This design was run with a modified .lib file in place of the original IHP SG13G2 PDK's. Gate delays, capacitances and power were changed (see the excerpt below), so these are not the results of the original IHP SG13G2. The PDK's .lef, .gds and wire RC files are unchanged.

===== src/rtl/dsp_voice_mixer_sched.sv =====
// Per-frame voice scheduler and stereo mixer: slot triggers, RAM voice select,
// shared-multiplier MAC per channel, main volume with saturation, one DAC sample per frame.
module dsp_voice_mixer_sched #(
  parameter int N_VOICES          = 8,
  parameter int SAMPLE_WIDTH      = 16,
  parameter int VOL_WIDTH         = 8,
  parameter int CLOCKS_PER_SAMPLE = 64,
  parameter int SLOT_CYCLES       = 4,
  parameter int FIRST_SLOT        = 2,
  parameter int MIX_START         = 40,
  localparam int SEL_W            = (N_VOICES > 1) ? $clog2(N_VOICES) : 1,
  localparam int STEP_W           = $clog2(CLOCKS_PER_SAMPLE)
) (
  input  logic                               clock,
  input  logic                               reset,
  input  logic                               enable,
  input  logic [N_VOICES-1:0]                voice_enable,
  input  logic                               mute,
  input  logic [N_VOICES*SAMPLE_WIDTH-1:0]   voice_sample,
  input  logic [N_VOICES*VOL_WIDTH-1:0]      vol_l,
  input  logic [N_VOICES*VOL_WIDTH-1:0]      vol_r,
  input  logic signed [VOL_WIDTH-1:0]        mvol_l,
  input  logic signed [VOL_WIDTH-1:0]        mvol_r,
  output logic [N_VOICES-1:0]                voice_trigger,
  output logic [SEL_W-1:0]                   voice_sel,
  output logic [STEP_W-1:0]                  frame_step,
  output logic signed [SAMPLE_WIDTH-1:0]     dac_out_l,
  output logic signed [SAMPLE_WIDTH-1:0]     dac_out_r,
  output logic                               sample_valid
);

  localparam int PROD_W = SAMPLE_WIDTH + VOL_WIDTH;
  localparam int ACC_W  = SAMPLE_WIDTH + VOL_WIDTH + $clog2(N_VOICES);
  localparam logic signed [ACC_W-1:0] SAT_MAX =
    {{(ACC_W-SAMPLE_WIDTH+1){1'b0}}, {(SAMPLE_WIDTH-1){1'b1}}};
  localparam logic signed [ACC_W-1:0] SAT_MIN =
    {{(ACC_W-SAMPLE_WIDTH+1){1'b1}}, {(SAMPLE_WIDTH-1){1'b0}}};

  if (N_VOICES < 1 || N_VOICES > 16 ||
      FIRST_SLOT + N_VOICES*SLOT_CYCLES > MIX_START ||
      MIX_START + N_VOICES >= CLOCKS_PER_SAMPLE - 1) begin : g_bad_cfg
    $error("dsp_voice_mixer_sched: illegal schedule parameters");
  end

  function automatic logic signed [SAMPLE_WIDTH-1:0] sat_sw(input logic signed [ACC_W-1:0] x);
    if (x > SAT_MAX)      return SAT_MAX[SAMPLE_WIDTH-1:0];
    else if (x < SAT_MIN) return SAT_MIN[SAMPLE_WIDTH-1:0];
    else                  return x[SAMPLE_WIDTH-1:0];
  endfunction

  logic [STEP_W-1:0]              step_p0;
  logic [N_VOICES-1:0]            trig_q;
  logic [SEL_W-1:0]               sel_q;
  logic                           valid_q;
  logic signed [ACC_W-1:0]        acc_l_p1, acc_r_p1;
  logic signed [SAMPLE_WIDTH-1:0] dac_l_p2, dac_r_p2;

  logic [N_VOICES-1:0]            trig_d;
  logic [SEL_W-1:0]               sel_d;
  logic signed [SAMPLE_WIDTH-1:0] mac_smp;
  logic signed [VOL_WIDTH-1:0]    mac_vl, mac_vr;
  int                             step_i;

  // Slot decode and MAC operand select; operands stay zero outside a voice's MAC step
  // or when that voice is masked, so the accumulator adds nothing.
  always_comb begin
    step_i  = int'(step_p0);
    trig_d  = '0;
    sel_d   = sel_q;
    mac_smp = '0;
    mac_vl  = '0;
    mac_vr  = '0;
    for (int v = 0; v < N_VOICES; v++) begin
      if (step_i == FIRST_SLOT + v*SLOT_CYCLES) begin
        trig_d[v] = voice_enable[v];
        sel_d     = SEL_W'(v);
      end
      if (step_i == MIX_START + v && voice_enable[v]) begin
        mac_smp = voice_sample[v*SAMPLE_WIDTH +: SAMPLE_WIDTH];
        mac_vl  = vol_l[v*VOL_WIDTH +: VOL_WIDTH];
        mac_vr  = vol_r[v*VOL_WIDTH +: VOL_WIDTH];
      end
    end
  end

  logic signed [PROD_W-1:0]       prod_l, prod_r, fin_l, fin_r;
  logic signed [SAMPLE_WIDTH-1:0] m_l, m_r, o_l, o_r;

  assign prod_l = PROD_W'(mac_smp) * PROD_W'(mac_vl);
  assign prod_r = PROD_W'(mac_smp) * PROD_W'(mac_vr);

  // Finalise: mix scaled to sample range, then main volume, each saturated.
  assign m_l   = sat_sw(acc_l_p1 >>> 7);
  assign m_r   = sat_sw(acc_r_p1 >>> 7);
  assign fin_l = PROD_W'(m_l) * PROD_W'(mvol_l);
  assign fin_r = PROD_W'(m_r) * PROD_W'(mvol_r);
  assign o_l   = sat_sw(ACC_W'(fin_l >>> 7));
  assign o_r   = sat_sw(ACC_W'(fin_r >>> 7));

  always_ff @(posedge clock or posedge reset) begin
    if (reset) begin
      step_p0  <= '0;
      trig_q   <= '0;
      sel_q    <= '0;
      valid_q  <= 1'b0;
      acc_l_p1 <= '0;
      acc_r_p1 <= '0;
      dac_l_p2 <= '0;
      dac_r_p2 <= '0;
    end else if (!enable) begin
      trig_q  <= '0;
      valid_q <= 1'b0;
    end else begin
      step_p0 <= (step_i == CLOCKS_PER_SAMPLE-1) ? '0 : step_p0 + 1'b1;
      trig_q  <= trig_d;
      sel_q   <= sel_d;
      if (step_i == MIX_START-1) begin
        acc_l_p1 <= '0;
        acc_r_p1 <= '0;
      end else begin
        acc_l_p1 <= acc_l_p1 + ACC_W'(prod_l);
        acc_r_p1 <= acc_r_p1 + ACC_W'(prod_r);
      end
      valid_q <= (step_i == CLOCKS_PER_SAMPLE-1);
      if (step_i == CLOCKS_PER_SAMPLE-1) begin
        dac_l_p2 <= mute ? '0 : o_l;
        dac_r_p2 <= mute ? '0 : o_r;
      end
    end
  end

  assign voice_trigger = trig_q;
  assign voice_sel     = sel_q;
  assign frame_step    = step_p0;
  assign dac_out_l     = dac_l_p2;
  assign dac_out_r     = dac_r_p2;
  assign sample_valid  = valid_q;

endmodule


===== config.mk =====
export PLATFORM = ihp-sg13g2
export DESIGN_NAME = dsp_voice_mixer_sched
export DESIGN_NICKNAME = d
export VERILOG_FILES = /design/src/rtl/dsp_voice_mixer_sched.sv
export SDC_FILE = /design/constraint.sdc
export NUM_CORES = 2
export LEC_CHECK = 0
export BUFFER_PORTS_ARGS = -buffer_cell sg13g2_buf_2
export CAP_MARGIN = 20
export CORE_MARGIN = 20
export CORE_UTILIZATION = 39
export CTS_BUF_LIST = sg13g2_buf_4 sg13g2_buf_8 sg13g2_buf_16
export DETAILED_ROUTE_END_ITERATION = 12
export LIB_FILES = /design/modified/sg13g2_stdcell_typ_1p20V_25C.lib
export SYNTH_ARGS = -nofsm -noshare
export SYNTH_HDL_FRONTEND = slang
export SYNTH_SLANG_ARGS = --single-unit

===== constraint.sdc =====
create_clock -name clock -period 5.7 [get_ports clock]
set_input_delay 1.14 -clock clock [delete_from_list [all_inputs] [get_ports clock]]
set_output_delay 1.14 -clock clock [all_outputs]
set_load 0.05 [all_outputs]

===== ihp-sg13g2_excerpts/config.mk =====
# From ihp-sg13g2/config.mk (excerpt)
# The design's config.mk overrides what is set with ?=.
export DONT_USE_CELLS += \
sg13g2_lgcp_1 \
sg13g2_sighold \
sg13g2_slgcp_1 \
sg13g2_dfrbp_2
export CORE_MARGIN ?= 17.5
export PLACE_DENSITY ?= 0.65
export MIN_ROUTING_LAYER    ?= Metal2
export MAX_ROUTING_LAYER    ?= Metal5

===== ihp-sg13g2_excerpts/tech.lef =====
# From ihp-sg13g2/lef/sg13g2_tech.lef (excerpt)
LAYER Metal2
  TYPE ROUTING ;
  DIRECTION VERTICAL ;
  PITCH 0.48 ;
  WIDTH 0.20 ;
END Metal2
LAYER Metal3
  TYPE ROUTING ;
  DIRECTION HORIZONTAL ;
  PITCH 0.42 ;
  WIDTH 0.20 ;
END Metal3
LAYER Metal4
  TYPE ROUTING ;
  DIRECTION VERTICAL ;
  PITCH 0.48 ;
  WIDTH 0.20 ;
END Metal4
LAYER Metal5
  TYPE ROUTING ;
  DIRECTION HORIZONTAL ;
  PITCH 0.42 ;
  WIDTH 0.20 ;
END Metal5
# From ihp-sg13g2/lef/sg13g2_stdcell.lef (excerpt)
SITE CoreSite
  CLASS CORE ;
  SIZE 0.48 BY 3.78 ;
END CoreSite

===== ihp-sg13g2_excerpts/setRC.tcl =====
# From ihp-sg13g2/setRC.tcl (excerpt)
# kohm/um and pF/um, for estimates until the routed wires are extracted.
set_layer_rc -layer Metal2 -resistance 2.53519E-03 -capacitance 1.69121E-04
set_layer_rc -layer Metal3 -resistance 1.54329E-03 -capacitance 1.82832E-04
set_layer_rc -layer Metal4 -resistance 6.31424E-04 -capacitance 1.66454E-04
set_layer_rc -layer Metal5 -resistance 6.84051E-04 -capacitance 8.57431E-05
set_wire_rc -signal -resistance 2.07259E-03 -capacitance 1.73072E-04
set_wire_rc -clock -resistance 2.48603E-03 -capacitance 1.44812E-04

===== ihp-sg13g2_excerpts/modified/cells.lib =====
/* modified .lib (not the original values) */
/* Excerpt of the modified library that the flow read. Cells: for some kinds of gate, the type with
   the most instances after synthesis. Some cells of the worst setup path after synthesis are
   included. Some of that path's arcs have their delay table, with only the index points near the
   path's slews and loads. Where several tables fit an arc's edges, the slowest sets its delay;
   tables that set no delay on this path are left out. Further tables are examples, with their first
   few index points only. Everything else is left out. */
/* /design/modified/sg13g2_stdcell_typ_1p20V_25C.lib (modified) */
library (sg13g2_stdcell_typ_1p20V_25C) {
  delay_model : table_lookup;
  capacitive_load_unit (1,pf);
  leakage_power_unit : "1pW";
  time_unit : "1ns";
  voltage_unit : "1V";
  nom_voltage : 1.2;
  power_lut_template (POWER_7x7ds1) {
    variable_1 : input_transition_time;
    variable_2 : total_output_net_capacitance;
  }
  lu_table_template (TIMING_DELAY_7x7ds1) {
    variable_1 : input_net_transition;
    variable_2 : total_output_net_capacitance;
  }
  cell (sg13g2_a21oi_1) {
    area : 9.072;
    cell_leakage_power : 123.635;
    pin (Y) {
      direction : "output";
      function : "!((A1*A2)+B1)";
    }
    pin (A1) {
      direction : "input";
      capacitance : 0.00247141;
    }
    pin (A2) {
      direction : "input";
      capacitance : 0.00250058;
    }
    pin (B1) {
      direction : "input";
      capacitance : 0.0023602;
    }
  }
  cell (sg13g2_a221oi_1) {
    area : 14.5152;
    pin (Y) {
      direction : "output";
      function : "!((A1*A2)+(B1*B2)+C1)";
      timing () {
        related_pin : "A2";
        timing_sense : negative_unate;
        timing_type : combinational;
        when : "(A1 * B1 * !B2 * !C1)";
        cell_rise (TIMING_DELAY_7x7ds1) {
          index_1 ("0.0186, 0.0966, 0.174");
          index_2 ("0.001, 0.0234");
          values ( \
            "0.104386, 0.280086", \
            "0.131021, 0.307827", \
            "0.149116, 0.328435" \
          );
        }
      }
    }
    pin (A1) {
      direction : "input";
      capacitance : 0.00243257;
    }
    pin (A2) {
      direction : "input";
      capacitance : 0.00246203;
    }
    pin (B1) {
      direction : "input";
      capacitance : 0.00239811;
    }
    pin (B2) {
      direction : "input";
      capacitance : 0.00247688;
    }
    pin (C1) {
      direction : "input";
      capacitance : 0.00234184;
    }
  }
  cell (sg13g2_and2_1) {
    area : 9.072;
    cell_leakage_power : 70.1811;
    pin (X) {
      direction : "output";
      function : "(A*B)";
      timing () {
        related_pin : "B";
        timing_sense : positive_unate;
        timing_type : combinational;
        cell_fall (TIMING_DELAY_7x7ds1) {
          index_1 ("0.0186, 0.0966");
          index_2 ("0.001, 0.0234");
          values ( \
            "0.0577581, 0.110887", \
            "0.0915239, 0.145716" \
          );
        }
      }
    }
    pin (A) {
      direction : "input";
      capacitance : 0.00205947;
    }
    pin (B) {
      direction : "input";
      capacitance : 0.00205426;
    }
  }
  cell (sg13g2_buf_1) {
    area : 7.2576;
    cell_leakage_power : 83.8409;
    pin (X) {
      direction : "output";
      function : "A";
    }
    pin (A) {
      direction : "input";
      capacitance : 0.00205968;
    }
  }
  cell (sg13g2_buf_4) {
    area : 14.5152;
    pin (X) {
      direction : "output";
      function : "A";
      timing () {
        related_pin : "A";
        timing_sense : positive_unate;
        timing_type : combinational;
        cell_rise (TIMING_DELAY_7x7ds1) {
          index_1 ("0.0186, 0.0966");
          index_2 ("0.001, 0.0936");
          values ( \
            "0.0538557, 0.111319", \
            "0.0855471, 0.143909" \
          );
        }
      }
    }
    pin (A) {
      direction : "input";
      capacitance : 0.00336896;
    }
  }
  cell (sg13g2_dfrbpq_1) {
    area : 48.9888;
    cell_leakage_power : 464.57;
    pin (Q) {
      direction : "output";
      function : "IQ";
      timing () {
        related_pin : "CLK";
        timing_sense : non_unate;
        timing_type : rising_edge;
        cell_rise (TIMING_DELAY_7x7ds1) {
          index_1 ("0.0186, 0.0966");
          index_2 ("0.001, 0.0234, 0.039");
          values ( \
            "0.193827, 0.274729, 0.328441", \
            "0.240415, 0.32203, 0.375886" \
          );
        }
      }
    }
    pin (CLK) {
      direction : "input";
      capacitance : 0.00254811;
    }
    pin (D) {
      direction : "input";
      capacitance : 0.00130605;
    }
    pin (RESET_B) {
      direction : "input";
      capacitance : 0.00467973;
    }
    ff (IQ,IQN) {
      clear : "RESET_B'";
      clocked_on : "CLK";
      next_state : "D";
    }
  }
  cell (sg13g2_inv_1) {
    area : 5.4432;
    cell_leakage_power : 49.1425;
    pin (Y) {
      direction : "output";
      function : "!(A)";
      timing () {
        related_pin : "A";
        timing_sense : negative_unate;
        timing_type : combinational;
        cell_rise (TIMING_DELAY_7x7ds1) {
          index_1 ("0.0186, 0.0966");
          index_2 ("0.001, 0.0234, 0.039");
          values ( \
            "0.01748, 0.0721624, 0.108916", \
            "0.0338584, 0.108272, 0.146491" \
          );
        }
      }
    }
    pin (A) {
      direction : "input";
      capacitance : 0.00226529;
    }
  }
  cell (sg13g2_mux2_1) {
    area : 18.144;
    pin (X) {
      direction : "output";
      function : "(!S*A0)+(S*A1)";
      timing () {
        related_pin : "S";
        timing_sense : negative_unate;
        timing_type : combinational;
        when : "(A0 * !A1)";
        cell_fall (TIMING_DELAY_7x7ds1) {
          index_1 ("0.0186, 0.0966");
          index_2 ("0.001, 0.0234");
          values ( \
            "0.0970249, 0.143279", \
            "0.120394, 0.166598" \
          );
        }
      }
    }
    pin (A0) {
      direction : "input";
      capacitance : 0.00280836;
    }
    pin (A1) {
      direction : "input";
      capacitance : 0.00291346;
    }
    pin (S) {
      direction : "input";
      capacitance : 0.00510081;
    }
  }
  cell (sg13g2_mux4_1) {
    area : 38.1024;
    cell_leakage_power : 274.335;
    pin (X) {
      direction : "output";
      function : "(A0*(!S0*!S1))+(A1*(S0*!S1))+(A2*(!S0*S1))+(A3*(S0*S1))";
    }
    pin (A0) {
      direction : "input";
      capacitance : 0.00281022;
    }
    pin (A1) {
      direction : "input";
      capacitance : 0.00278734;
    }
    pin (A2) {
      direction : "input";
      capacitance : 0.00280886;
    }
    pin (A3) {
      direction : "input";
      capacitance : 0.00287124;
    }
    pin (S0) {
      direction : "input";
      capacitance : 0.00833127;
    }
    pin (S1) {
      direction : "input";
      capacitance : 0.00506823;
    }
  }
  cell (sg13g2_nand2_1) {
    area : 7.2576;
    cell_leakage_power : 50.3723;
    pin (Y) {
      direction : "output";
      function : "!(A*B)";
      timing () {
        related_pin : "A";
        timing_sense : negative_unate;
        timing_type : combinational;
        cell_fall (TIMING_DELAY_7x7ds1) {
          index_1 ("0.0966, 0.174");
          index_2 ("0.001, 0.0234, 0.039");
          values ( \
            "0.040757, 0.127511, 0.177236", \
            "0.050645, 0.154922, 0.208046" \
          );
        }
      }
      internal_power () {
        related_pin : "B";
        rise_power (POWER_7x7ds1) {
          index_1 ("0.0186, 0.0966");
          index_2 ("0.001, 0.0234, 0.039");
          values ( \
            "0.00270459, 0.00290915, 0.00287493", \
            "0.00249308, 0.00272041, 0.00272762" \
          );
        }
      }
    }
    pin (A) {
      direction : "input";
      capacitance : 0.00216445;
    }
    pin (B) {
      direction : "input";
      capacitance : 0.00223359;
    }
  }
  cell (sg13g2_nor2_1) {
    area : 7.2576;
    cell_leakage_power : 74.6312;
    pin (Y) {
      direction : "output";
      function : "!(A+B)";
    }
    pin (A) {
      direction : "input";
      capacitance : 0.00285824;
    }
    pin (B) {
      direction : "input";
      capacitance : 0.00274392;
    }
  }
  cell (sg13g2_nor4_1) {
    area : 10.8864;
    pin (Y) {
      direction : "output";
      function : "!(A+B+C+D)";
      timing () {
        related_pin : "B";
        timing_sense : negative_unate;
        timing_type : combinational;
        cell_rise (TIMING_DELAY_7x7ds1) {
          index_1 ("0.0186, 0.0966");
          index_2 ("0.001, 0.0234");
          values ( \
            "0.0854492, 0.290918", \
            "0.104747, 0.311162" \
          );
        }
      }
    }
    pin (A) {
      direction : "input";
      capacitance : 0.00280754;
    }
    pin (B) {
      direction : "input";
      capacitance : 0.00282282;
    }
    pin (C) {
      direction : "input";
      capacitance : 0.00279399;
    }
    pin (D) {
      direction : "input";
      capacitance : 0.00266263;
    }
  }
  cell (sg13g2_o21ai_1) {
    area : 9.072;
    cell_leakage_power : 100.046;
    pin (Y) {
      direction : "output";
      function : "!((A1+A2)*B1)";
      timing () {
        related_pin : "B1";
        timing_sense : negative_unate;
        timing_type : combinational;
        when : "(!A1 * A2)";
        cell_rise (TIMING_DELAY_7x7ds1) {
          index_1 ("0.0186, 0.0966");
          index_2 ("0.001, 0.0234");
          values ( \
            "0.0249007, 0.0986698", \
            "0.0474924, 0.139893" \
          );
        }
      }
      internal_power () {
        related_pin : "B1";
        rise_power (POWER_7x7ds1) {
          index_1 ("0.0186, 0.0966, 0.174");
          index_2 ("0.001, 0.0234");
          values ( \
            "0.00172614, 0.00224959", \
            "0.00156982, 0.00200902", \
            "0.00172095, 0.00186158" \
          );
        }
      }
    }
    pin (A1) {
      direction : "input";
      capacitance : 0.00306811;
    }
    pin (A2) {
      direction : "input";
      capacitance : 0.00303995;
    }
    pin (B1) {
      direction : "input";
      capacitance : 0.00292076;
    }
  }
  cell (sg13g2_or2_1) {
    area : 9.072;
    cell_leakage_power : 68.937;
    pin (X) {
      direction : "output";
      function : "(A+B)";
    }
    pin (A) {
      direction : "input";
      capacitance : 0.00271563;
    }
    pin (B) {
      direction : "input";
      capacitance : 0.00252683;
    }
  }
  cell (sg13g2_or3_1) {
    area : 12.7008;
    pin (X) {
      direction : "output";
      function : "(A+B+C)";
      timing () {
        related_pin : "C";
        timing_sense : positive_unate;
        timing_type : combinational;
        cell_rise (TIMING_DELAY_7x7ds1) {
          index_1 ("0.0966, 0.174");
          index_2 ("0.001, 0.0234");
          values ( \
            "0.0796766, 0.137314", \
            "0.0992612, 0.157918" \
          );
        }
      }
    }
    pin (A) {
      direction : "input";
      capacitance : 0.00285365;
    }
    pin (B) {
      direction : "input";
      capacitance : 0.00278039;
    }
    pin (C) {
      direction : "input";
      capacitance : 0.00264339;
    }
  }
  cell (sg13g2_xnor2_1) {
    area : 14.5152;
    cell_leakage_power : 206.453;
    pin (Y) {
      direction : "output";
      function : "!(A^B)";
      timing () {
        related_pin : "B";
        timing_sense : positive_unate;
        timing_type : combinational;
        when : "A";
        cell_rise (TIMING_DELAY_7x7ds1) {
          index_1 ("0.0186, 0.0966, 0.174");
          index_2 ("0.001, 0.0234, 0.039");
          values ( \
            "0.0782827, 0.15513, 0.20436", \
            "0.115381, 0.193961, 0.243648", \
            "0.139931, 0.21954, 0.269465" \
          );
        }
      }
      timing () {
        related_pin : "B";
        timing_sense : non_unate;
        timing_type : combinational;
        cell_rise (TIMING_DELAY_7x7ds1) {
          index_1 ("0.0186, 0.0966, 0.174");
          index_2 ("0.001, 0.0234, 0.039");
          values ( \
            "0.054211, 0.207241, 0.310768", \
            "0.086755, 0.248656, 0.352516", \
            "0.107165, 0.288072, 0.393046" \
          );
        }
      }
      internal_power () {
        related_pin : "B";
        rise_power (POWER_7x7ds1) {
          index_1 ("0.0186, 0.0966");
          index_2 ("0.001, 0.0234");
          values ( \
            "0.00962514, 0.00958514", \
            "0.00921714, 0.0094079" \
          );
        }
      }
    }
    pin (A) {
      direction : "input";
      capacitance : 0.00556557;
    }
    pin (B) {
      direction : "input";
      capacitance : 0.00503743;
    }
  }
}

The following results are with the modified .lib, not the original.
### Yosys cells after proc, flatten, opt, wreduce, memory -nomap -nowiden

Index checks and enable logic that the tools add are counted.

| storage, ports and cells | value |
|---|---|
| output and inout bits | 50 |
| RAM bits | 0 |
| memories | 0 |
| register bits after elaboration | 104 |
| bits in latches | 0 |
| ROM bits | 0 |
| word-level logic and storage cells | 107 |

| cells by class | value |
|---|---|
| shifts and indexed selects | 0 |
| bitwise gates (word level) | 0 |
| add/subtract/negate cells | 3 |
| multiplexer cells | 55 |
| $mul | 4 |
| magnitude comparators | 8 |
| reduce and logical (&&, ||, !) cells | 11 |
| div/mod/pow operators | 0 |
| equal/unequal tests | 18 |

Operators with widths:

| kind | count |
|---|---|
| $mux 16 | 18 |
| $mux 8 | 17 |
| $mul 16x8->24 | 4 |
| $eq 6x6->1 const B | 13 |
| $add 27x24->27 | 2 |
| $mux 27 | 2 |
| $gt 20x16->1 const B | 2 |
| $lt 20x16->1 const B | 2 |
| $gt 17x16->1 const B | 2 |
| $lt 17x16->1 const B | 2 |
| $mux 3 | 8 |
| $eq 6x5->1 const B | 2 |
| $mux 1 | 9 |
| $logic_and 1x1->1 | 8 |
| $reduce_bool 8->1 | 1 |
| $add 6x1->6 const B | 1 |
| $eq 6x1->1 const B | 1 |
| $eq 6x3->1 const B | 1 |
| $eq 6x4->1 const B | 1 |
| $mux 6 | 1 |
| $reduce_and 2->1 | 2 |

### Logic depth before layout (Yosys ltp)

| logic depth | value |
|---|---|
| depth after elaboration | 13 |
| gate-level depth with buffers | 41 |
| gate-level depth less buffers | 26 |

### Worst setup path after synthesis

Ideal clock, no wire load.

| timing | value |
|---|---|
| path type | input port to flip-flop |
| from | input port voice_enable[6] |
| to | register acc_l_p1[26] |
| data required time | 5.544 ns |
| cell stages on the path | 31 |
| library setup time | 0.156 ns |
| path buffers | 6 |
| path slack | 1.326 ns |
| data arrival time | 4.218 ns |
| cell sequence | buf_2 -> and2_1 -> buf_1 -> a221oi_1 -> or3_1 -> buf_2 -> buf_4 -> a21o_1 -> buf_1 -> xnor2_1 -> xnor2_1 -> xnor2_1 -> xnor2_1 -> xnor2_1 -> xnor2_1 -> a21o_1 -> o21ai_1 -> a221oi_1 -> xor2_1 -> nand2_1 -> a221oi_1 -> buf_1 -> a22oi_1 -> nor4_1 -> nor2_1 -> nor2_2 -> a21oi_1 -> a21oi_1 -> xnor2_1 -> mux2_1 -> o21ai_1 |

| between the ends | value |
|---|---|
| word-level cells in the longest chain between the ends | 6 |
| elaborated cells between the ends (all ways) | 8 |
| those cells by class | add/sub: 1; mul: 1; mux: 5; reduce/logical: 1 |

RTL lines:

| item | line | RTL |
|---|---|---|
| from (decl) | 17 | `input logic [N_VOICES-1:0] voice_enable,` |
| $logic_and 1x1->1 * | 78 | `if (step_i == MIX_START + v && voice_enable[v]) begin` |
| $mux 16 / $mux 8 (equally long branches) (2 in a row) | 78 |  |
| $mul 16x8->24 * | 89 | `assign prod_l = PROD_W'(mac_smp) * PROD_W'(mac_vl);` |
| $add 27x24->27 * | 121 | `acc_l_p1 <= acc_l_p1 + ACC_W'(prod_l);` |
| $mux 27 * | 117 | `if (step_i == MIX_START-1) begin` |
| to (signal assigned) | 121 |  |
| to (decl) | 55 | `logic signed [ACC_W-1:0] acc_l_p1, acc_r_p1;` |

Every way passes the cells marked *; elsewhere a longest branch is shown, timed or not.
A chain may end at the register's enable or synchronous reset.

### Worst setup path after layout

| timing | value |
|---|---|
| from | input port voice_enable[5] |
| to | register acc_r_p1[25] |

| between the ends | value |
|---|---|
| word-level cells in the longest chain between the ends | 7 |
| elaborated cells between the ends (all ways) | 10 |
| those cells by class | add/sub: 1; mul: 1; mux: 7; reduce/logical: 1 |

RTL lines:

| item | line | RTL |
|---|---|---|
| $logic_and 1x1->1 * | 78 |  |
| $mux 16 / $mux 8 (equally long branches) (3 in a row) | 78 |  |
| $mul 16x8->24 * | 90 | `assign prod_r = PROD_W'(mac_smp) * PROD_W'(mac_vr);` |
| $add 27x24->27 * | 122 | `acc_r_p1 <= acc_r_p1 + ACC_W'(prod_r);` |
| $mux 27 * | 117 |  |
| to (signal assigned) | 122 |  |
| to (decl) | 55 |  |

Marked as above.

### The excerpt's cells in the synthesized netlist

Cells by type:

| cell | count | area (µm²) |
|---|---|---|
| nand2_1 | 787 | 5711.7 |
| xnor2_1 | 761 | 11046.1 |
| o21ai_1 | 595 | 5397.8 |
| buf_1 | 589 | 4274.7 |
| nor2_1 | 480 | 3483.6 |
| a21oi_1 | 390 | 3538.1 |
| and2_1 | 265 | 2404.1 |
| inv_1 | 151 | 821.9 |
| dfrbpq_1 | 104 | 5094.8 |
| a221oi_1 | 100 | 1451.5 |
| or2_1 | 95 | 861.8 |
| buf_4 | 57 | 827.4 |
| or3_1 | 47 | 596.9 |
| nor4_1 | 41 | 446.3 |
| mux4_1 | 30 | 1143.1 |
| mux2_1 | 29 | 526.2 |
| types not in the excerpt (22) | 1315 | 14824.6 |
| all cells | 5836 | 62450.8 |

### Worst setup path after synthesis, arc by arc

Ideal clock, no wire load.

| start of the path | value |
|---|---|
| path type | input port to flip-flop |
| input arrival | 1.1400 ns |

Arc by arc:

| cell | pins | transitions | slew at the input (ns) | fanout | load capacitance (pF) | cell delay (ns) | arrival at the output (ns) |
|---|---|---|---|---|---|---|---|
| buf_2 | A->X | fall->fall | 0.0000 | 4 | 0.0085 | 0.0474 | 1.1874 |
| and2_1 | B->X | fall->fall | 0.0198 | 1 | 0.0020 | 0.0607 | 1.2481 |
| buf_1 | A->X | fall->fall | 0.0173 | 7 | 0.0168 | 0.0692 | 1.3174 |
| a221oi_1 | A2->Y | fall->rise | 0.0460 | 2 | 0.0056 | 0.1495 | 1.4669 |
| or3_1 | C->X | rise->rise | 0.1219 | 1 | 0.0024 | 0.0898 | 1.5566 |
| buf_2 | A->X | rise->rise | 0.0217 | 4 | 0.0105 | 0.0548 | 1.6114 |
| buf_4 | A->X | rise->rise | 0.0255 | 10 | 0.0249 | 0.0715 | 1.6830 |
| a21o_1 | A2->X | rise->rise | 0.0320 | 1 | 0.0021 | 0.0826 | 1.7655 |
| buf_1 | A->X | rise->rise | 0.0221 | 3 | 0.0109 | 0.0609 | 1.8264 |
| xnor2_1 | B->Y | rise->rise | 0.0410 | 1 | 0.0051 | 0.1030 | 1.9294 |
| xnor2_1 | B->Y | rise->rise | 0.0863 | 4 | 0.0114 | 0.1573 | 2.0867 |
| xnor2_1 | B->Y | rise->rise | 0.1496 | 1 | 0.0051 | 0.1466 | 2.2332 |
| (+7 left out) | -- | -- | -- | -- | -- | -- | -- |
| nand2_1 | A->Y | rise->fall | 0.1056 | 1 | 0.0024 | 0.0475 | 3.2641 |
| a221oi_1 | B1->Y | fall->rise | 0.0330 | 1 | 0.0021 | 0.0969 | 3.3610 |
| buf_1 | A->X | rise->rise | 0.0846 | 3 | 0.0071 | 0.0729 | 3.4339 |
| a22oi_1 | A1->Y | rise->fall | 0.0313 | 1 | 0.0028 | 0.0507 | 3.4846 |
| nor4_1 | B->Y | fall->rise | 0.0400 | 2 | 0.0084 | 0.1590 | 3.6435 |
| nor2_1 | A->Y | rise->fall | 0.1554 | 1 | 0.0051 | 0.0608 | 3.7044 |
| nor2_2 | B->Y | fall->rise | 0.0401 | 2 | 0.0081 | 0.0459 | 3.7503 |
| a21oi_1 | A2->Y | rise->fall | 0.0423 | 3 | 0.0105 | 0.0822 | 3.8325 |
| a21oi_1 | A2->Y | fall->rise | 0.0713 | 2 | 0.0084 | 0.1044 | 3.9369 |
| xnor2_1 | A->Y | rise->rise | 0.0873 | 1 | 0.0052 | 0.1299 | 4.0668 |
| mux2_1 | S->X | rise->fall | 0.0937 | 1 | 0.0028 | 0.1233 | 4.1901 |
| o21ai_1 | B1->Y | fall->rise | 0.0245 | 1 | 0.0013 | 0.0276 | 4.2177 |

| at the end point | value |
|---|---|
| data arrival time | 4.2177 ns |
| data required time | 5.5437 ns |
| path slack | 1.3259 ns |

The following results are with the modified .lib, not the original.
==> results.txt <==
The number of cells on the worst hold path is 2, and the area of the multi-input gates is 50030 µm². The antenna cell count is 0, and the headroom to the max-slew limit is 0.7136. The root buffer cell chosen for the clock tree is sg13g2_buf_16.

The analysis attributes to cell leakage a power of 6.910 µW. Fill cells in the final layout number 10590. STA puts the critical path data arrival time at 5170 ps. Setup violations remaining at the end of the flow were counted as 0.

For the worst flop-to-flop path, the logic depth is 30. The logs give 1 for the max-fanout violation count and 2 for the deepest clock path buffer count. The initial antenna violation count was 0. STA classifies the critical path startpoint as an input pin.

Clock skew on the completed layout was measured at 7.768 ps. The worst setup path is of the input pin to flip-flop kind. Once detail routing completed, the nets flagged for antenna violations numbered 0. Of all cell types, the one taking the most synthesized area is sg13g2_xnor2_1. The logs give 104 for the count of clock tree sinks and 105 for the floorplan row count. The post-synthesis area per instance came out at 10.70 µm². The post-synthesis to final-layout area growth was -0.06387%; the final global-route overflow total was 0.

TritonCTS created 17 clock buffers. The slowest library cell on the worst path was sg13g2_a22oi_1. Combinational fraction of design power: 0.709. The detailed router finished its first iteration with 2769 violations.

The tools report the pin count of the biggest net entering global routing as 17. For the pin with the worst max-slew slack, the measured transition is 718.0 ps. The end of the worst hold path was acc_r_p1[3]. The run gives 1 as the total number of yosys warnings.

The tools report the destination of the worst register-to-register timing path as dac_out_r[12]. After routing, the total negative slack on setup checks comes to 0 ps. The total count of max-transition violations in the final report was 0.

The synthesized-area fraction occupied by ao, oa, aoi and oai cells works out to 0.2277. The share of the cycle needed by the critical path after routing came out at 0.9044. The critical hold path startpoint is acc_r_p1[3]. The synthesized design contains 104 register bits. For this run, design rule violations remaining after detail routing come to 0.

The internal power of the cells was 4408 µW. After synthesis the cells add up to 62460 µm². Buffers inserted to repair hold after CTS numbered 0. In the final layout, flip-flops and latches occupy 5095 µm². Along the worst path, the maximum fanout reaches 8. The vertical die dimension works out to 440.2 µm. The global-route wire length before repair was 246400 µm. The CTS H-tree depth came out at 4. The most used flip-flop cell after synthesis is sg13g2_dfrbpq_1. The total track usage is 0.1058. The flow ran to the end, but the final reports show violations. The launch point of the worst reg-to-reg path was acc_r_p1[24].

After clock tree synthesis, the setup repair step added 0 buffers. From left edge to right edge, the die measures 440.2 µm. The number of placed instances, taps included, is 5762. The cell area power density works out to 122.4 nW/µm². Detailed routing inserted a total of 38570 vias.

The fraction of power spent switching nets works out to 0.4222. Synthesis handed over a netlist of 5836 instances. The power share of the clock group came out at 0.101. The logs give 0.08158 for the share of synthesized area occupied by flip-flops and latches and 0.3936 for the initial core utilization. Simple-gate area share of the yosys netlist: 0.3237. The power share of the sequential group is 0.190, and the source-to-sink clock delay at the later pin of the worst-skew pair is 180 ps. The logs give 139300 µm for the final HPWL from detailed placement and 5710 ps for the endpoint required time on the critical path. Global placer's final weighted congestion: 0.6508. Setup repair after global routing left no endpoint under its margin. The worst setup path is captured at a flip-flop. Using the TritonRoute via totals, the vias-per-cell ratio works out to 6.665. The path class of the tightest hold or removal check is flip-flop to flip-flop. After synthesis, the largest family of logic cells by area is simple AND/OR/NAND/NOR gates. The net switching power is 3225 µW, and the fmax is 0.1940 GHz. The floorplan step defined a die boundary enclosing 193800 µm². The critical path's largest stage delay is 400 ps, and the cell area reported after detailed placement is 61600 µm². The routed design could run at a clock period as short as 5155 ps. The mux cell area share after synthesis works out to 0.02673. Across the placement rows, the number of tap cells is 0.

The number of distinct library cells after synthesis is 38. Gates resized during post-CTS repair numbered 0. The standard cell core area was 158700 µm²; the routed wire length per instance was 28.26 µm. The routed design has 163500 µm of wire. The final net count is 6065.

The worst-case IR drop observed on VDD is 4.481 mV. The share of Yosys cell area claimed by the top area cell type was 0.1769. The checks that failed: fanout limit.

Among all cell types in the netlist, the one instantiated most often is sg13g2_nand2_1. The final-report hold violation count was 0; the iteration count of the initial detailed-routing pass was 5. The setup check on the worst reg-to-reg path leaves a slack of 910 ps. Counting every net in the synthesized netlist gives 6120.

The number of global-route vias before repair was 36460. After synthesis, the cell types taking the most area are sg13g2_xnor2_1 (18%), sg13g2_nand2_1 (9.1%), sg13g2_o21ai_1 (8.6%). The ratio of cells with drive above 1 in the final layout is 0.06566. The finished layout cell area was 62420 µm²; the count of input and output buffers was 333.

The clock-pin transition on the worst setup and hold timing paths was 20 ps. By count the netlist is led by sg13g2_nand2_1 (787), sg13g2_xnor2_1 (761), sg13g2_o21ai_1 (595). For this run, the number of standard cells in the final layout without fillers is 5787. The tool flagged a number of max-cap violations equal to 0. The top-level I/O count came out at 334.

TritonCTS built the clock tree. Xor-xnor portion of the synthesized cell area: 0.2229.
metrics by stage:
stage            util  total power (µW)  hold slack (ps)  setup slack, ps
4_1_cts        0.3933              7607            325.1            715.9
2_1_floorplan       -              6042            297.3             1326
3_3_place_gp   0.3882              6725            307.7            595.3
5_1_grt        0.3933              8192            336.2            246.0
3_5_place_dp   0.3882              6814            316.3            483.8
6_report       0.3933              7640            321.3            544.8
worst max path at each step:
stage	from	endpoint	slack (ps)
3_3_place_gp	voice_enable[2]	acc_r_p1[25]	600
2_1_floorplan	voice_enable[6]	acc_l_p1[26]	1330
3_5_place_dp	voice_enable[5]	acc_r_p1[25]	480
6_report	voice_enable[5]	acc_r_p1[25]	540
5_1_grt	voice_enable[5]	acc_l_p1[26]	250
4_1_cts	voice_enable[5]	acc_r_p1[25]	720
cells by family after synthesis:
family / after synthesis
AO/OA/AOI/OAI: 1410
XOR/XNOR: 959
buffers and inverters: 919
flip-flops: 104
multiplexers: 59
AND/OR/NAND/NOR: 2385
worst max-delay path: cells and delay by family:
family | cells | cell delay (ps)
AOI/OAI and AO/OA | 7 | 1280
xor gates and xnor gates | 4 | 710
and+or+nand+nor | 11 | 1140
muxes | 3 | 320
buffers and inverters | 5 | 580
cell type report:
type,instances,share of cell area
clock inverters,8,0.0006977
repair buffers,691,0.09023
multi-input cells,4813,0.8016
inverters,154,0.01352
flip-flops and latches,104,0.08163
clock buffers,17,0.01235
sequential cells by signal (all words and copies together) (netlist names):
name and cells:
acc_r_p1 27, sample_valid 1, voice_sel 3, frame_step 6, dac_out_r 16, acc_l_p1 27, dac_out_l 16, voice_trigger 8
routing by layer:
metal	routed length, µm	global-route usage	share of wire
Metal4	11210	0.004546	0.069
Metal3	76060	0.1783	0.47
Metal2	76090	0.2466	0.47
Metal5	184	0	0.0011
cell usage in the layout, fill, tap and decap left out, types with 8 or more instances in the layout:
master           instances
sg13g2_a21oi_1         390
sg13g2_inv_1           159
sg13g2_nand2_1         787
sg13g2_xor2_1          198
sg13g2_nand3_1         175
sg13g2_nand3b_1         29
sg13g2_nor3_1          100
sg13g2_mux4_1           30
sg13g2_and3_1           40
sg13g2_a221oi_1        100
sg13g2_a21o_1          151
sg13g2_nor2b_1          84
sg13g2_a21oi_2           8
sg13g2_xnor2_1         761
sg13g2_nor4_1           41
sg13g2_dfrbpq_1        104
sg13g2_nand4_1          93
sg13g2_nand2b_1        111
sg13g2_or3_1            47
sg13g2_or4_1            11
sg13g2_o21ai_1         595
sg13g2_and2_1          265
sg13g2_nor2_1          480
sg13g2_a22oi_1         166
sg13g2_mux2_1           29
sg13g2_and4_1           15
sg13g2_buf_1           351
sg13g2_buf_16           17
sg13g2_buf_2           340
sg13g2_or2_1            95
power by group through the flow:
stage,Sequential (µW),Clock [µW],Combinational (µW)
3_3_place_gp,1460,0,5270
6_report,1450,773,5410
3_5_place_dp,1460,0,5350
4_1_cts,1460,781,5370
5_1_grt,1480,817,5900
2_1_floorplan,1430,0,4610
Power figures use the tool's default switching activity.
